**config.mk**
```make
export PLATFORM = asap7
export DESIGN_NAME = pipelined_cla_addsub
export DESIGN_NICKNAME = d
export VERILOG_FILES = /design/src/rtl/pipelined_cla_addsub.sv
export SDC_FILE = /design/constraint.sdc
export NUM_CORES = 1
export LEC_CHECK = 0
export BUFFER_PORTS_ARGS = -buffer_cell BUFx4_ASAP7_75t_R
export CAP_MARGIN = 5
export CELL_PAD_IN_SITES_DETAIL_PLACEMENT = 0
export CELL_PAD_IN_SITES_GLOBAL_PLACEMENT = 2
export CORE_MARGIN = 0.75
export CORE_UTILIZATION = 39
export CORNER = WC
export CTS_BUF_LIST = BUFx8_ASAP7_75t_R BUFx16f_ASAP7_75t_R
export DETAILED_ROUTE_END_ITERATION = 16
export PLACE_DENSITY = 0.88
export SYNTH_ARGS = -nofsm -noshare
export SYNTH_HDL_FRONTEND = slang
export SYNTH_SLANG_ARGS = --single-unit
```
**constraint.sdc**
```tcl
# times in ps, capacitances in fF
create_clock -name clk -period 1506 [get_ports clk]
set_clock_uncertainty 20 [all_clocks]
set_input_delay 301.2 -clock clk [delete_from_list [all_inputs] [get_ports clk]]
set_output_delay 301.2 -clock clk [all_outputs]
set_load 1 [all_outputs]
```
**src/rtl/pipelined_cla_addsub.sv**
```systemverilog
// Pipelined carry-lookahead adder/subtractor with a valid/ready handshake.
// The operand is split into STAGES slices, LSB slice first. Each stage sums
// one slice with 4-bit lookahead groups and registers that slice's carry out
// for the next stage. Upper operand bits and finished lower sum bits travel
// along with the stage registers.
module pipelined_cla_addsub #(
    parameter int WIDTH  = 32,
    parameter int STAGES = 2
) (
    input  logic             clk,
    input  logic             rst,
    input  logic             in_valid,
    output logic             in_ready,
    input  logic [WIDTH-1:0] in1,
    input  logic [WIDTH-1:0] in2,
    input  logic             op,
    input  logic             c_in,
    output logic             out_valid,
    input  logic             out_ready,
    output logic [WIDTH-1:0] sum,
    output logic             c_out,
    output logic             ovf,
    output logic             zero,
    output logic             neg
);

    localparam int SW   = WIDTH / STAGES;
    localparam int NG   = SW / 4;
    localparam int LW   = (NG > 4) ? NG : 4;
    localparam int LAST = STAGES - 1;

    // Flat lookahead carries: c[j] = OR_i (g[i] & p[i+1..j-1]) | (p[0..j-1] & ci).
    // Only the low n positions are meaningful; no carry ripples between positions.
    function automatic logic [LW:0] lookahead(input logic [LW-1:0] p, input logic [LW-1:0] g,
                                              input logic ci, input int n);
        logic [LW:0] c;
        logic        term;
        c    = '0;
        c[0] = ci;
        for (int j = 1; j <= LW; j++) begin
            if (j <= n) begin
                term = ci;
                for (int m = 0; m < LW; m++)
                    if (m < j) term = term & p[m];
                c[j] = term;
                for (int i = 0; i < LW; i++) begin
                    if (i < j) begin
                        term = g[i];
                        for (int m = 0; m < LW; m++)
                            if (m > i && m < j) term = term & p[m];
                        c[j] = c[j] | term;
                    end
                end
            end
        end
        return c;
    endfunction

    // Carry into every bit of a slice plus the slice carry out (bit SW).
    // Group P/G come from 4-bit lookahead; group carries from a second lookahead level.
    function automatic logic [SW:0] cla_carries(input logic [SW-1:0] a, input logic [SW-1:0] b,
                                                input logic ci);
        logic [SW-1:0] p, g;
        logic [LW-1:0] gp, gg, tp, tg;
        logic [LW:0]   gc, bc;
        logic [SW:0]   c;
        p  = a ^ b;
        g  = a & b;
        gp = '0;
        gg = '0;
        c  = '0;
        for (int j = 0; j < NG; j++) begin
            tp      = '0;
            tg      = '0;
            tp[3:0] = p[4*j +: 4];
            tg[3:0] = g[4*j +: 4];
            bc      = lookahead(tp, tg, 1'b0, 4);
            gp[j]   = &tp[3:0];
            gg[j]   = bc[4];
        end
        gc = lookahead(gp, gg, ci, NG);
        for (int j = 0; j < NG; j++) begin
            tp          = '0;
            tg          = '0;
            tp[3:0]     = p[4*j +: 4];
            tg[3:0]     = g[4*j +: 4];
            bc          = lookahead(tp, tg, gc[j], 4);
            c[4*j +: 4] = bc[3:0];
        end
        c[SW] = gc[NG];
        return c;
    endfunction

    logic [WIDTH-1:0] a_q   [0:STAGES-1];
    logic [WIDTH-1:0] b_q   [0:STAGES-1];
    logic [WIDTH-1:0] s_q   [0:STAGES-1];
    logic             c_q   [0:STAGES-1];
    logic [STAGES-1:0] v_q;
    logic             ovf_q;

    logic [WIDTH-1:0] src_a [0:STAGES-1];
    logic [WIDTH-1:0] src_b [0:STAGES-1];
    logic [WIDTH-1:0] src_s [0:STAGES-1];
    logic             src_c [0:STAGES-1];
    logic             src_v [0:STAGES-1];
    logic [WIDTH-1:0] s_d   [0:STAGES-1];
    logic             c_d   [0:STAGES-1];
    logic [SW:0]      car   [0:STAGES-1];
    logic             ovf_d;
    logic [STAGES-1:0] adv;
    logic [STAGES-1:0] ld;

    // Route each stage's inputs: stage 0 from the ports, later stages from the previous register.
    always_comb begin
        src_a[0] = in1;
        src_b[0] = op ? ~in2 : in2;
        src_c[0] = c_in;
        src_s[0] = '0;
        src_v[0] = in_valid;
        for (int k = 1; k < STAGES; k++) begin
            src_a[k] = a_q[k-1];
            src_b[k] = b_q[k-1];
            src_c[k] = c_q[k-1];
            src_s[k] = s_q[k-1];
            src_v[k] = v_q[k-1];
        end
    end

    // Sum slice k in stage k; overflow is taken from the carries around the MSB.
    always_comb begin
        ovf_d = 1'b0;
        for (int k = 0; k < STAGES; k++) begin
            car[k]              = cla_carries(src_a[k][k*SW +: SW], src_b[k][k*SW +: SW], src_c[k]);
            s_d[k]              = src_s[k];
            s_d[k][k*SW +: SW]  = src_a[k][k*SW +: SW] ^ src_b[k][k*SW +: SW] ^ car[k][SW-1:0];
            c_d[k]              = car[k][SW];
        end
        ovf_d = car[LAST][SW] ^ car[LAST][SW-1];
    end

    // Stage k advances when everything downstream can make room; an empty stage
    // anywhere downstream lets the stages above it collapse into it.
    always_comb begin
        logic room;
        room = out_ready;
        adv  = '0;
        ld   = '0;
        for (int k = LAST; k >= 0; k--) begin
            adv[k] = v_q[k] && room;
            ld[k]  = !v_q[k] || adv[k];
            room   = room || !v_q[k];
        end
        in_ready = !rst && ld[0];
    end

    // Stage registers; data only loads with a valid entry so stalled outputs hold.
    always_ff @(posedge clk) begin
        if (rst) begin
            v_q   <= '0;
            ovf_q <= 1'b0;
            for (int k = 0; k < STAGES; k++) begin
                a_q[k] <= '0;
                b_q[k] <= '0;
                s_q[k] <= '0;
                c_q[k] <= 1'b0;
            end
        end else begin
            for (int k = 0; k < STAGES; k++) begin
                if (ld[k]) begin
                    v_q[k] <= src_v[k];
                    if (src_v[k]) begin
                        a_q[k] <= src_a[k];
                        b_q[k] <= src_b[k];
                        s_q[k] <= s_d[k];
                        c_q[k] <= c_d[k];
                    end
                end
            end
            if (ld[LAST] && src_v[LAST]) ovf_q <= ovf_d;
        end
    end

    assign out_valid = v_q[LAST];
    assign sum       = s_q[LAST];
    assign c_out     = c_q[LAST];
    assign ovf       = ovf_q;
    assign zero      = v_q[LAST] && (s_q[LAST] == '0);
    assign neg       = s_q[LAST][WIDTH-1];

endmodule
```
Word level (Yosys, flattened, before mapping). Memories as Yosys holds them, arrays and structs flattened. Cells that the tools add are included.

Bits in registers: 3. Latch bits: 0. Memory bits (writable): 194. ROM bits: 0. Bits of input ports: 70. Output and inout bits: 38. Word-level logic and storage cells: 246. Memories: 4.

Memories: a_q (depth 2, width 32, rd ports 1, clocked after memory_dff 0, wr ports 2, line 94) `logic [WIDTH-1:0] a_q [0:STAGES-1];`; b_q (depth 2, width 32, rd ports 1, clocked after memory_dff 0, wr ports 2, line 95) `logic [WIDTH-1:0] b_q [0:STAGES-1];`; s_q (depth 2, width 32, rd ports 2, clocked after memory_dff 0, wr ports 2, line 96) `logic [WIDTH-1:0] s_q [0:STAGES-1];`; c_q (depth 2, width 1, rd ports 2, clocked after memory_dff 0, wr ports 2, line 97) `logic c_q [0:STAGES-1];`.

Add/sub/neg operators: 0. Multipliers: 0. Div/mod/pow operators: 0. Order comparisons: 0. Equality and inequality tests: 0. Shifts and indexed selects: 0. Mux-type cells: 19. Bitwise logic cells: 200. Reduce and logical (&&, ||, !) cells: 20.

Operators with widths (number): $mux W32 (7); $or A1 B1 Y1 (100); $and A1 B1 Y1 (92); $xor A16 B16 Y16 (4); $and A16 B16 Y16 (2); $logic_not A32 Y1 (1); $not A32 Y32 (1); $reduce_and A4 Y1 (8); $mux W1 (12); $logic_and A1 B1 Y1 (5); $logic_not A1 Y1 (3); $logic_or A1 B1 Y1 (3); $xor A1 B1 Y1 (1).

Logic depth before layout (Yosys ltp). Gate-level depths: netlist of the first run.

Depth after elaboration: 22. Mapped depth: 16. Depth with buffers taken out: 14.

Worst setup path after synthesis of the first run. No wires, ideal clock.

Path type: input port to flip-flop. From: in op. To: mem s_q[0][15]. Library setup time: 29.7 ps. Arrival time: 899.1 ps. Required time: 1456.3 ps. Path slack: 557.2 ps. Stages: 14. Buffers on the path: 2. Cell sequence: BUFx3 > XOR2x2 > XOR2x2 > OA211x2 > AO22x2 > AO32x1 > BUFx3 > FAx1 > INVx1 > FAx1 > FAx1 > XNOR2x2 > XNOR2x2 > OAI22x1.

RTL lines: from (decl) (line 16) `input logic op,`; to (decl) (line 96).

==> impl_metrics.ini, run 1 <==
[job]
maxCapViolations = 0

[clock_tree]
htreeDepth = 3
cts_tree = done
clock_latency_ps = 77
postCtsSetupRepairBufs = 0
cts_hold_buf = 0
cts_buffers = 9
cts_resized = 0
cts.sinks = 85
cts-root-buf = BUFx8
clk_pin_slew_worst_paths_ps = 25
clockBufferDepth = 2

[critical_path]
cp.required_ps = 1533
crit_path_end_kind = flip-flop
crit_type = primary input to flip-flop
worstPathArrival_ps = 1015
start_kind = primary input
crit_path_max_fanout = 41

[sta]
hold_viol = 0
fin_crit_ps = 987.3
maxSlewHeadroom = 0.2484
finalSetupTns_ps = 0
slew_viol_final = 0
finalSetupViolCount = 0
worst_pin_slew_ps = 240.5
period_share = 0.6556
fmax_mhz = 1013
rsz0062_at_grt = no

[global_routing]
grt_overflow_total = 0
grt_pass1_wl_microns = 2237
grt_pass1_vias = 4652
grt_usage = 0.07788
grt_max_degree = 42

[drt]
via_per_inst = 6.807
drt_first_pass_iters = 4
drc_errors = 0
first_iter_violations = 110
routed_wirelength_microns = 1368
vias = 4615
wl_per_cell_microns = 2.018
drtAntennaViolNets = 0

[power]
leakagePower_uw = 1.005
power_uw = 138.3
switching_share = 0.2705
clock_power_share = 0.289
switchingPower_uw = 37.40
power_density_mw_per_mm2 = 1681
sequentialPowerShare = 0.453
combPwrFrac = 0.259
p_int_uw = 99.86
ir_worst_vdd_v = 0.0005386

[floorplanning]
die_h_microns = 14.90
start_util = 0.3967
core_sq_um = 176.5
core.rowCount = 49
die-area_sq_um = 221.9
die_x_microns = 14.90
ios = 108

[place]
io_buffers = 107
place_congestion = 0.5577
place_hpwl_microns = 1073

[yosys]
ys_ff_latch = 85
netlist_area_sq_um = 70.00
syn_inst = 510
ys_warn_count = 1
synth_nets = 603
ys_seq_area_frac = 0.3541
synth_cell_types = 32
syn_area_per_cell_sq_um = 0.1373

[final_layout]
area_growth_syn_to_layout_pct = 17.47
drive_above_1_share = 0.3914
final_net_count = 668
antenna-diode-count = 0
nFillCells = 920

[worst_hold_path]
hp-class = flip-flop to flip-flop

[run_status]
status = finished, final reports clean
-- worst max-delay path: stages --
cell and delay [ps]:
BUFx4 84, INVx1 54, AO221x1 54, AO22x1 47, OA211x2 50, AO22x2 47
AO32x1 56, FAx1 34, INVx1 29, FAx1 68, FAx1 54, XNOR2x2 55
XNOR2x2 54, OAI22x1 20
-- synthesized netlist by cell type --
cell | n | share of area
OA21x2 | 7 | 0.010
DFFHQNx1 | 85 | 0.35
MAJx2 | 8 | 0.015
OR2x2 | 4 | 0.0050
NOR3x1 | 1 | 0.0023
AO221x1 | 4 | 0.0083
AND5x1 | 2 | 0.0033
INVx1 | 96 | 0.060
AO211x2 | 1 | 0.0033
XOR2x2 | 21 | 0.048
BUFx3 | 3 | 0.0037
OAI22x1 | 52 | 0.11
AOI211x1 | 1 | 0.0025
AND2x2 | 9 | 0.011
OR5x1 | 1 | 0.0017
AO32x1 | 31 | 0.052
AND3x1 | 2 | 0.0025
AO22x2 | 1 | 0.0021
OR4x1 | 1 | 0.0015
BUFx2 | 55 | 0.057
NAND2x1 | 8 | 0.010
AND4x1 | 9 | 0.013
FAx1 | 23 | 0.067
NOR2x1 | 5 | 0.0062
AOI21x1 | 6 | 0.010
OAI21x1 | 6 | 0.010
OR3x1 | 7 | 0.0087
OA211x2 | 7 | 0.012
XNOR2x2 | 38 | 0.087
OA22x2 | 4 | 0.0083
AO22x1 | 1 | 0.0019
AO21x1 | 11 | 0.014
-- layout make-up --
class,instances,area [sq um],share of cell area
sequential,85,24.79,0.3014
inverter,96,4.199,0.05106
timing repair buffer,112,11.28,0.1372
clock buffer,11,2.070,0.02518
clock inverter,5,0.2770,0.003369
multi-input combinational,271,36.76,0.4470
tap,98,2.858,0.03475
-- placed cells by master, fill, tap and decap left out, drive strengths merged --
| cell | n |
|---|---|
| NOR3 | 1 |
| OA211 | 7 |
| XOR2 | 21 |
| AO221 | 4 |
| AND2 | 9 |
| OR2 | 4 |
| OAI22 | 52 |
| AOI21 | 6 |
| NAND2 | 8 |
| AO21 | 11 |
| DFFHQN | 85 |
| BUF | 123 |
| OA21 | 7 |
| NOR2 | 5 |
| MAJ | 8 |
| FA | 23 |
| OA22 | 4 |
| OR3 | 7 |
| AND4 | 9 |
| OR5 | 1 |
| OAI21 | 6 |
| AO22 | 2 |
| AND5 | 2 |
| XNOR2 | 38 |
| AO32 | 31 |
| OR4 | 1 |
| INV | 101 |
| AND3 | 2 |
| AO211 | 1 |
| AOI211 | 1 |
-- metrics by stage --
| step | setup slack, ps | instance area, sq um | hold slack [ps] | util | cells |
|---|---|---|---|---|---|
| 6_report | 518.7 | 82.23 | 56.21 | 0.4660 | 678 |
| 5_1_grt | 498.5 | 82.23 | 55.62 | 0.4660 | 678 |
| 4_1_cts | 518.4 | 82.23 | 54.64 | 0.4660 | 678 |
| 3_5_place_dp | 437.2 | 79.88 | 57.16 | 0.4527 | 662 |
| 3_3_place_gp | 449.5 | 79.88 | 56.76 | 0.4527 | 662 |
| 2_1_floorplan | 557.2 | 70.00 | 54.39 | - | 510 |
-- worst paths after layout --
kind / startpoint / endpoint / slack [ps] / cells past startpoint
worst max register to register: b_q[0][22] / s_q[0][63] / 818 / 12
worst min-delay path: s_q[0][14] / s_q[0][46] / 56 / 1
worst max-delay path: op / s_q[0][15] / 519 / 14
worst min register to register: s_q[0][14] / s_q[0][46] / 56 / 1
-- power by group through the flow --
stage                     combinational, uW  clock, uW  sequential (uW)
after floorplan                        28.8          0             63.9
after global placement                 35.6          0             64.3
after detailed placement               36.0          0             64.4
after CTS                              36.1       40.4             62.6
after global routing                   37.6       42.0             62.9
final                                  35.8       39.9             62.6
-- registers in the layout (all words and copies together), names as in the netlist --
name  flops
b_q      16
a_q      16
v_q       2
ovf       1
c_q       2
s_q      48
-- cells by family after synthesis --
kind of cell,synth area share
simple gates,0.06561
buf+inv,0.1210
compound gates,0.2420
xor+xnor,0.1352
fa+ha+maj,0.08207
flops,0.3541
-- metal layers --
layer  wire length, microns  track usage  part of all wire
M5                       51      0.02382             0.037
M2                      528       0.1691              0.39
M3                      676       0.1598              0.49
M4                      111      0.02531             0.081
M7                        0            0                 0
M6                        0            0                 0
No activity file was read; power rests on OpenSTA's default activity.
==> inputs of run 2 (changes only) <==
Settings changed: CORE_UTILIZATION 39 to 33, PLACE_DENSITY 0.88 to 0.8.
Clock period 1506 ps to 865 ps, I/O delays scaled along.
==> run 2 against run 1 <==
Final area grew 1.0%. Global-route usage is 0.90 points lower. Wire length rose by 4.0%. Largest cell class unchanged. Highest routed layer unchanged. Non-clock buffer count grew 5. Die area grew 16%. Hold slack worse by 0.97 ps. First-iteration DRC count up 20%. Critical path depth is the same.
==> impl_metrics.ini, run 2 (synthesis results as in run 1) <==
[run_status]
status = finished, final reports clean

[critical_path]
start_kind = primary input
worst_path_max_delay_cell = FAx1
cp_top_family = XOR/XNOR gates
slowest_delay_ps = 58
path_cells = BUFx4, BUFx6f, XOR2x2, XOR2x2, OA211x2, AO22x2, AO32x1, FAx1, INVx1, FAx1, FAx1, XNOR2x2, XNOR2x2, OAI22x1
cp_common_cell = FAx1
worstPathArrival_ps = 803
crit_type = primary input to flip-flop
crit_path_max_fanout = 9
crit_buf_inv = 3
cp.required_ps = 892
crit_path_end_kind = flip-flop

[global_routing]
grt_pass1_wl_microns = 2260
grt_max_degree = 36
grt_overflow_total = 0
grt_pass1_vias = 4666
grt_usage = 0.06885

[final_layout]
final_net_count = 673
largest_register = s_q
final_util = 0.3997
area_growth_syn_to_layout_pct = 18.70
reg_top3 = s_q (48), a_q (16), b_q (16)
drive_above_1_share = 0.3973
antenna-diode-count = 0
layout_common_cells = BUFx4 (107), INVx1 (97), DFFHQNx1 (85), OAI22x1 (52), XNOR2x2 (38)
largest_reg_flops = 48
layout_commonest_cell = BUFx4

[power]
ir_worst_vdd_v = 0.0007252
leakagePower_uw = 1.016
power_density_mw_per_mm2 = 2937

[drt]
first_iter_violations = 132
wl_per_cell_microns = 2.062
drtAntennaViolNets = 0
vias = 4653
drc_errors = 0
via_per_inst = 6.743
routed_wirelength_microns = 1423
drt_first_pass_iters = 4

[clock_tree]
cts_hold_buf = 0
htreeDepth = 3
clockBufferDepth = 2
postCtsSetupRepairBufs = 0
cts_tree = done
cts.sinks = 85
cts_buffers = 9
clock_latency_ps = 76
cts-root-buf = BUFx8
clk_pin_slew_worst_paths_ps = 24
cts_resized = 0

[place]
place_hpwl_microns = 1115
io_buffers = 107
place_congestion = 0.5519

[sta]
maxSlewHeadroom = 0.2133
hold_viol = 0
period_share = 0.8968
finalSetupViolCount = 0
rsz0062_at_grt = no
slew_viol_final = 0
worst_pin_slew_ps = 251.7
fin_crit_ps = 775.7
finalSetupTns_ps = 0
fmax_mhz = 1289

[floorplanning]
start_util = 0.3367
core_sq_um = 207.9
die_h_microns = 16.06
ios = 108
die-area_sq_um = 258.1
core.rowCount = 53
die_x_microns = 16.06

[job]
maxCapViolations = 0

[worst_hold_path]
hp-class = flip-flop to flip-flop
## run 2: stage by stage
stage | std cells | area [sq um] | worst slack [ps] | power (uW) | hold WS (ps)
6_report | 690 | 83.09 | 89.27 | 244.1 | 55.24
5_1_grt | 690 | 83.09 | 75.09 | 252.0 | 59.46
4_1_cts | 690 | 83.09 | 91.40 | 245.8 | 56.09
3_5_place_dp | 675 | 80.60 | 10.62 | 174.9 | 57.37
3_3_place_gp | 675 | 80.60 | 14.13 | 174.3 | 56.79
2_1_floorplan | 510 | 70.00 | 44.41 | 160.7 | 54.39
## run 2: area by class of cell
class | count | area (sq um)
Clock buffer | 14 | 2.449
Clock inverter | 1 | 0.04374
Fill cell | 1026 | 124.8
Inverter | 96 | 4.199
Multi-Input combinational cell | 271 | 36.76
Sequential cell | 85 | 24.79
Tap cell | 106 | 3.091
Timing Repair Buffer | 117 | 11.77
## run 2: power by group
part / leakage, uW / switching [uW] / internal [uW]
Sequential: 0.228 / 6.77 / 102
Combinational: 0.742 / 27.3 / 34.5
Clock: 0.0466 / 29.7 / 42.9
Total: 1.02 / 63.8 / 179
## run 2: worst paths after layout
kind	start	endpoint	slack, ps	depth (start not counted)
setup / recovery	op	s_q[0][15]	89	14
hold reg to reg	s_q[0][2]	s_q[0][34]	55	1
setup reg to reg	a_q[0][22]	s_q[0][63]	168	12
hold / removal	s_q[0][2]	s_q[0][34]	55	1
## run 2: metal layers
layer  up-vias  wire length (microns)  track usage
M7           -                      0            0
M1        1788                      -            -
M3         241                    707       0.1395
M4          60                    106      0.02282
M5           0                     58      0.02610
M6           0                      0            0
M2        2564                    551       0.1472
## run 2: worst register-to-register path, stage by stage (launching register included)
cell and delay [ps]:
DFFHQNx1 104, XNOR2x2 69, OR5x1 71, OR3x1 59, NAND2x1 39, AO21x1 40
FAx1 27, INVx1 29, FAx1 42, FAx1 62, XNOR2x2 70, AO21x1 31
AND2x2 31
==> inputs of run 3 (changes only) <==
Settings changed: PLACE_DENSITY 0.8 to 0.78.
==> run 3 against run 2 <==
Final area down 0.30%. Clock power down 4.8%. Hold slack worse by 0.36 ps. Sequential power about the same. Die area unchanged. Sequential share of layout area up 0.089 points. Core utilization down 0.12 points. Total power down 1.4%. Highest routed layer unchanged.
==> impl_metrics.ini, run 3 (synthesis results as in run 1) <==
[sta]
hold_viol = 0
worst_pin_slew_ps = 230.6
rsz0062_at_grt = no
maxSlewHeadroom = 0.2793
fin_crit_ps = 782.1
finalSetupViolCount = 0
slew_viol_final = 0
period_share = 0.9042
fin_ws_ps = 82.85
fmax_mhz = 1279
finalSetupTns_ps = 0

[drt]
first_iter_violations = 81
drt_first_pass_iters = 4
wl_m4_microns = 102
drc_errors = 0
via_per_inst = 6.749
drtAntennaViolNets = 0
wl_m2_microns = 543
wl_per_cell_microns = 2.114
routed_wirelength_microns = 1459
wl_m3_microns = 740
vias = 4657

[final_layout]
area_growth_syn_to_layout_pct = 18.35
antenna-diode-count = 0
reg_top3 = s_q (48), a_q (16), b_q (16)
largest_reg_flops = 48
stdcell_count = 690
final_net_count = 672
largest_register = s_q
drive_above_1_share = 0.3990
layout_common_cells = BUFx4 (107), INVx1 (96), DFFHQNx1 (85), OAI22x1 (52), XNOR2x2 (38)
final_util = 0.3985
layout_commonest_cell = BUFx4

[place]
place_congestion = 0.5433
dpl_worst_slack_ps = -2.304
io_buffers = 107
place_hpwl_microns = 1144
dp.cells = 674

[critical_path]
ff2ff_path_depth = 12
crit_path_max_fanout = 10
cp.required_ps = 893
worst_path_max_delay_cell = FAx1
regToRegStartpoint = a_q[0][22]
rrSetupSlack_ps = 175
cp_common_cell = FAx1
slowest_delay_ps = 57
start_kind = primary input
worstPathArrival_ps = 810
crit_type = primary input to flip-flop
crit_path_end_kind = flip-flop
path_cells = BUFx4, BUFx6f, XOR2x2, XOR2x2, OA211x2, AO22x2, AO32x1, FAx1, INVx1, FAx1, FAx1, XNOR2x2, XNOR2x2, OAI22x1
timing.rr.end = s_q[0][63]

[clock_tree]
cts_hold_buf = 0
clk_pin_slew_worst_paths_ps = 24
cts-root-buf = BUFx8
cts.sinks = 85
postCtsSetupRepairBufs = 0
clock_latency_ps = 77
cts_buffers = 9
cts_resized = 0
cts_tree = done
htreeDepth = 3
clockBufferDepth = 2

[power]
power_density_mw_per_mm2 = 2904
p_int_uw = 174.0
leakagePower_uw = 1.010
power_uw = 240.6
switching_share = 0.2723
switchingPower_uw = 65.51
sequentialPowerShare = 0.452
clock_power_share = 0.288
combPwrFrac = 0.260
ir_worst_vdd_v = 0.0008964

[run_status]
status = finished, final reports clean

[floorplanning]
die_h_microns = 16.06
ios = 108
core.rowCount = 53
start_util = 0.3367
die_x_microns = 16.06
core_sq_um = 207.9
die-area_sq_um = 258.1

[global_routing]
grt_overflow_total = 0
grt_pass1_vias = 4743
grt_max_degree = 35
grt_usage = 0.07134
grt_pass1_wl_microns = 2338

[worst_hold_path]
min_delay_path_depth = 1
hp-start = s_q[0][4]
hp-class = flip-flop to flip-flop
whs_endpoint = s_q[0][36]

[job]
maxCapViolations = 0
-- run 3: cell count changes in the layout (fill, tap and decap cells not counted) --
cell   previous run  this run
INVx1            97        96
INVx2             0         3
BUFx2             6         7
INVx3             0         1
BUFx8            14        12
BUFx3             3         1
-- run 3: worst max path at each step --
stage	start	to	slack (ps)	cells after the start
floorplan	op	s_q[0][15]	44	14
global placement	op	s_q[0][15]	18	14
detailed placement	op	s_q[0][15]	-2	14
CTS	op	s_q[0][15]	79	14
global route	op	s_q[0][15]	63	14
finish	op	s_q[0][15]	83	14
-- run 3: per-stage QoR --
step | cell area (sq um) | hold WS, ps
4_1_cts | 82.84 | 55.26
6_report | 82.84 | 54.87
2_1_floorplan | 70.00 | 54.39
5_1_grt | 82.84 | 58.53
3_3_place_gp | 80.50 | 56.91
3_5_place_dp | 80.50 | 57.31
-- run 3: cell type report --
cell class	count	area [sq um]
clock buffers	12	2.100
clock inverters	4	0.2479
fillers	1028	125.0
inverters	96	4.199
multi-input cells	271	36.76
flip-flops and latches	85	24.79
well taps	106	3.091
repair buffers	116	11.66
-- run 3: metal layers --
layer  share of wire  up-vias  track usage
M4             0.070       86      0.02479
M5             0.049        0      0.02531
M1                 -     1788            -
M2              0.37     2564       0.1464
M7                 0        -            0
M6                 0        0            0
M3              0.51      219       0.1501
-- run 3: power by group through the flow --
stage | clock network [uW] | registers [uW] | logic (uW)
after floorplan | 0 | 111 | 49.7
after global placement | 0 | 112 | 62.8
after detailed placement | 0 | 112 | 63.2
after CTS | 69.9 | 109 | 63.3
after global routing | 72.3 | 109 | 66.0
final | 69.2 | 109 | 62.6
-- run 3: worst max-delay path, delay by kind of cell --
family / cells / cell delay, ps
XOR/XNOR: 4 / 207
adder cells (fa/ha/maj): 3 / 138
buffers and inverters: 3 / 110
AO/OA/AOI/OAI: 4 / 180
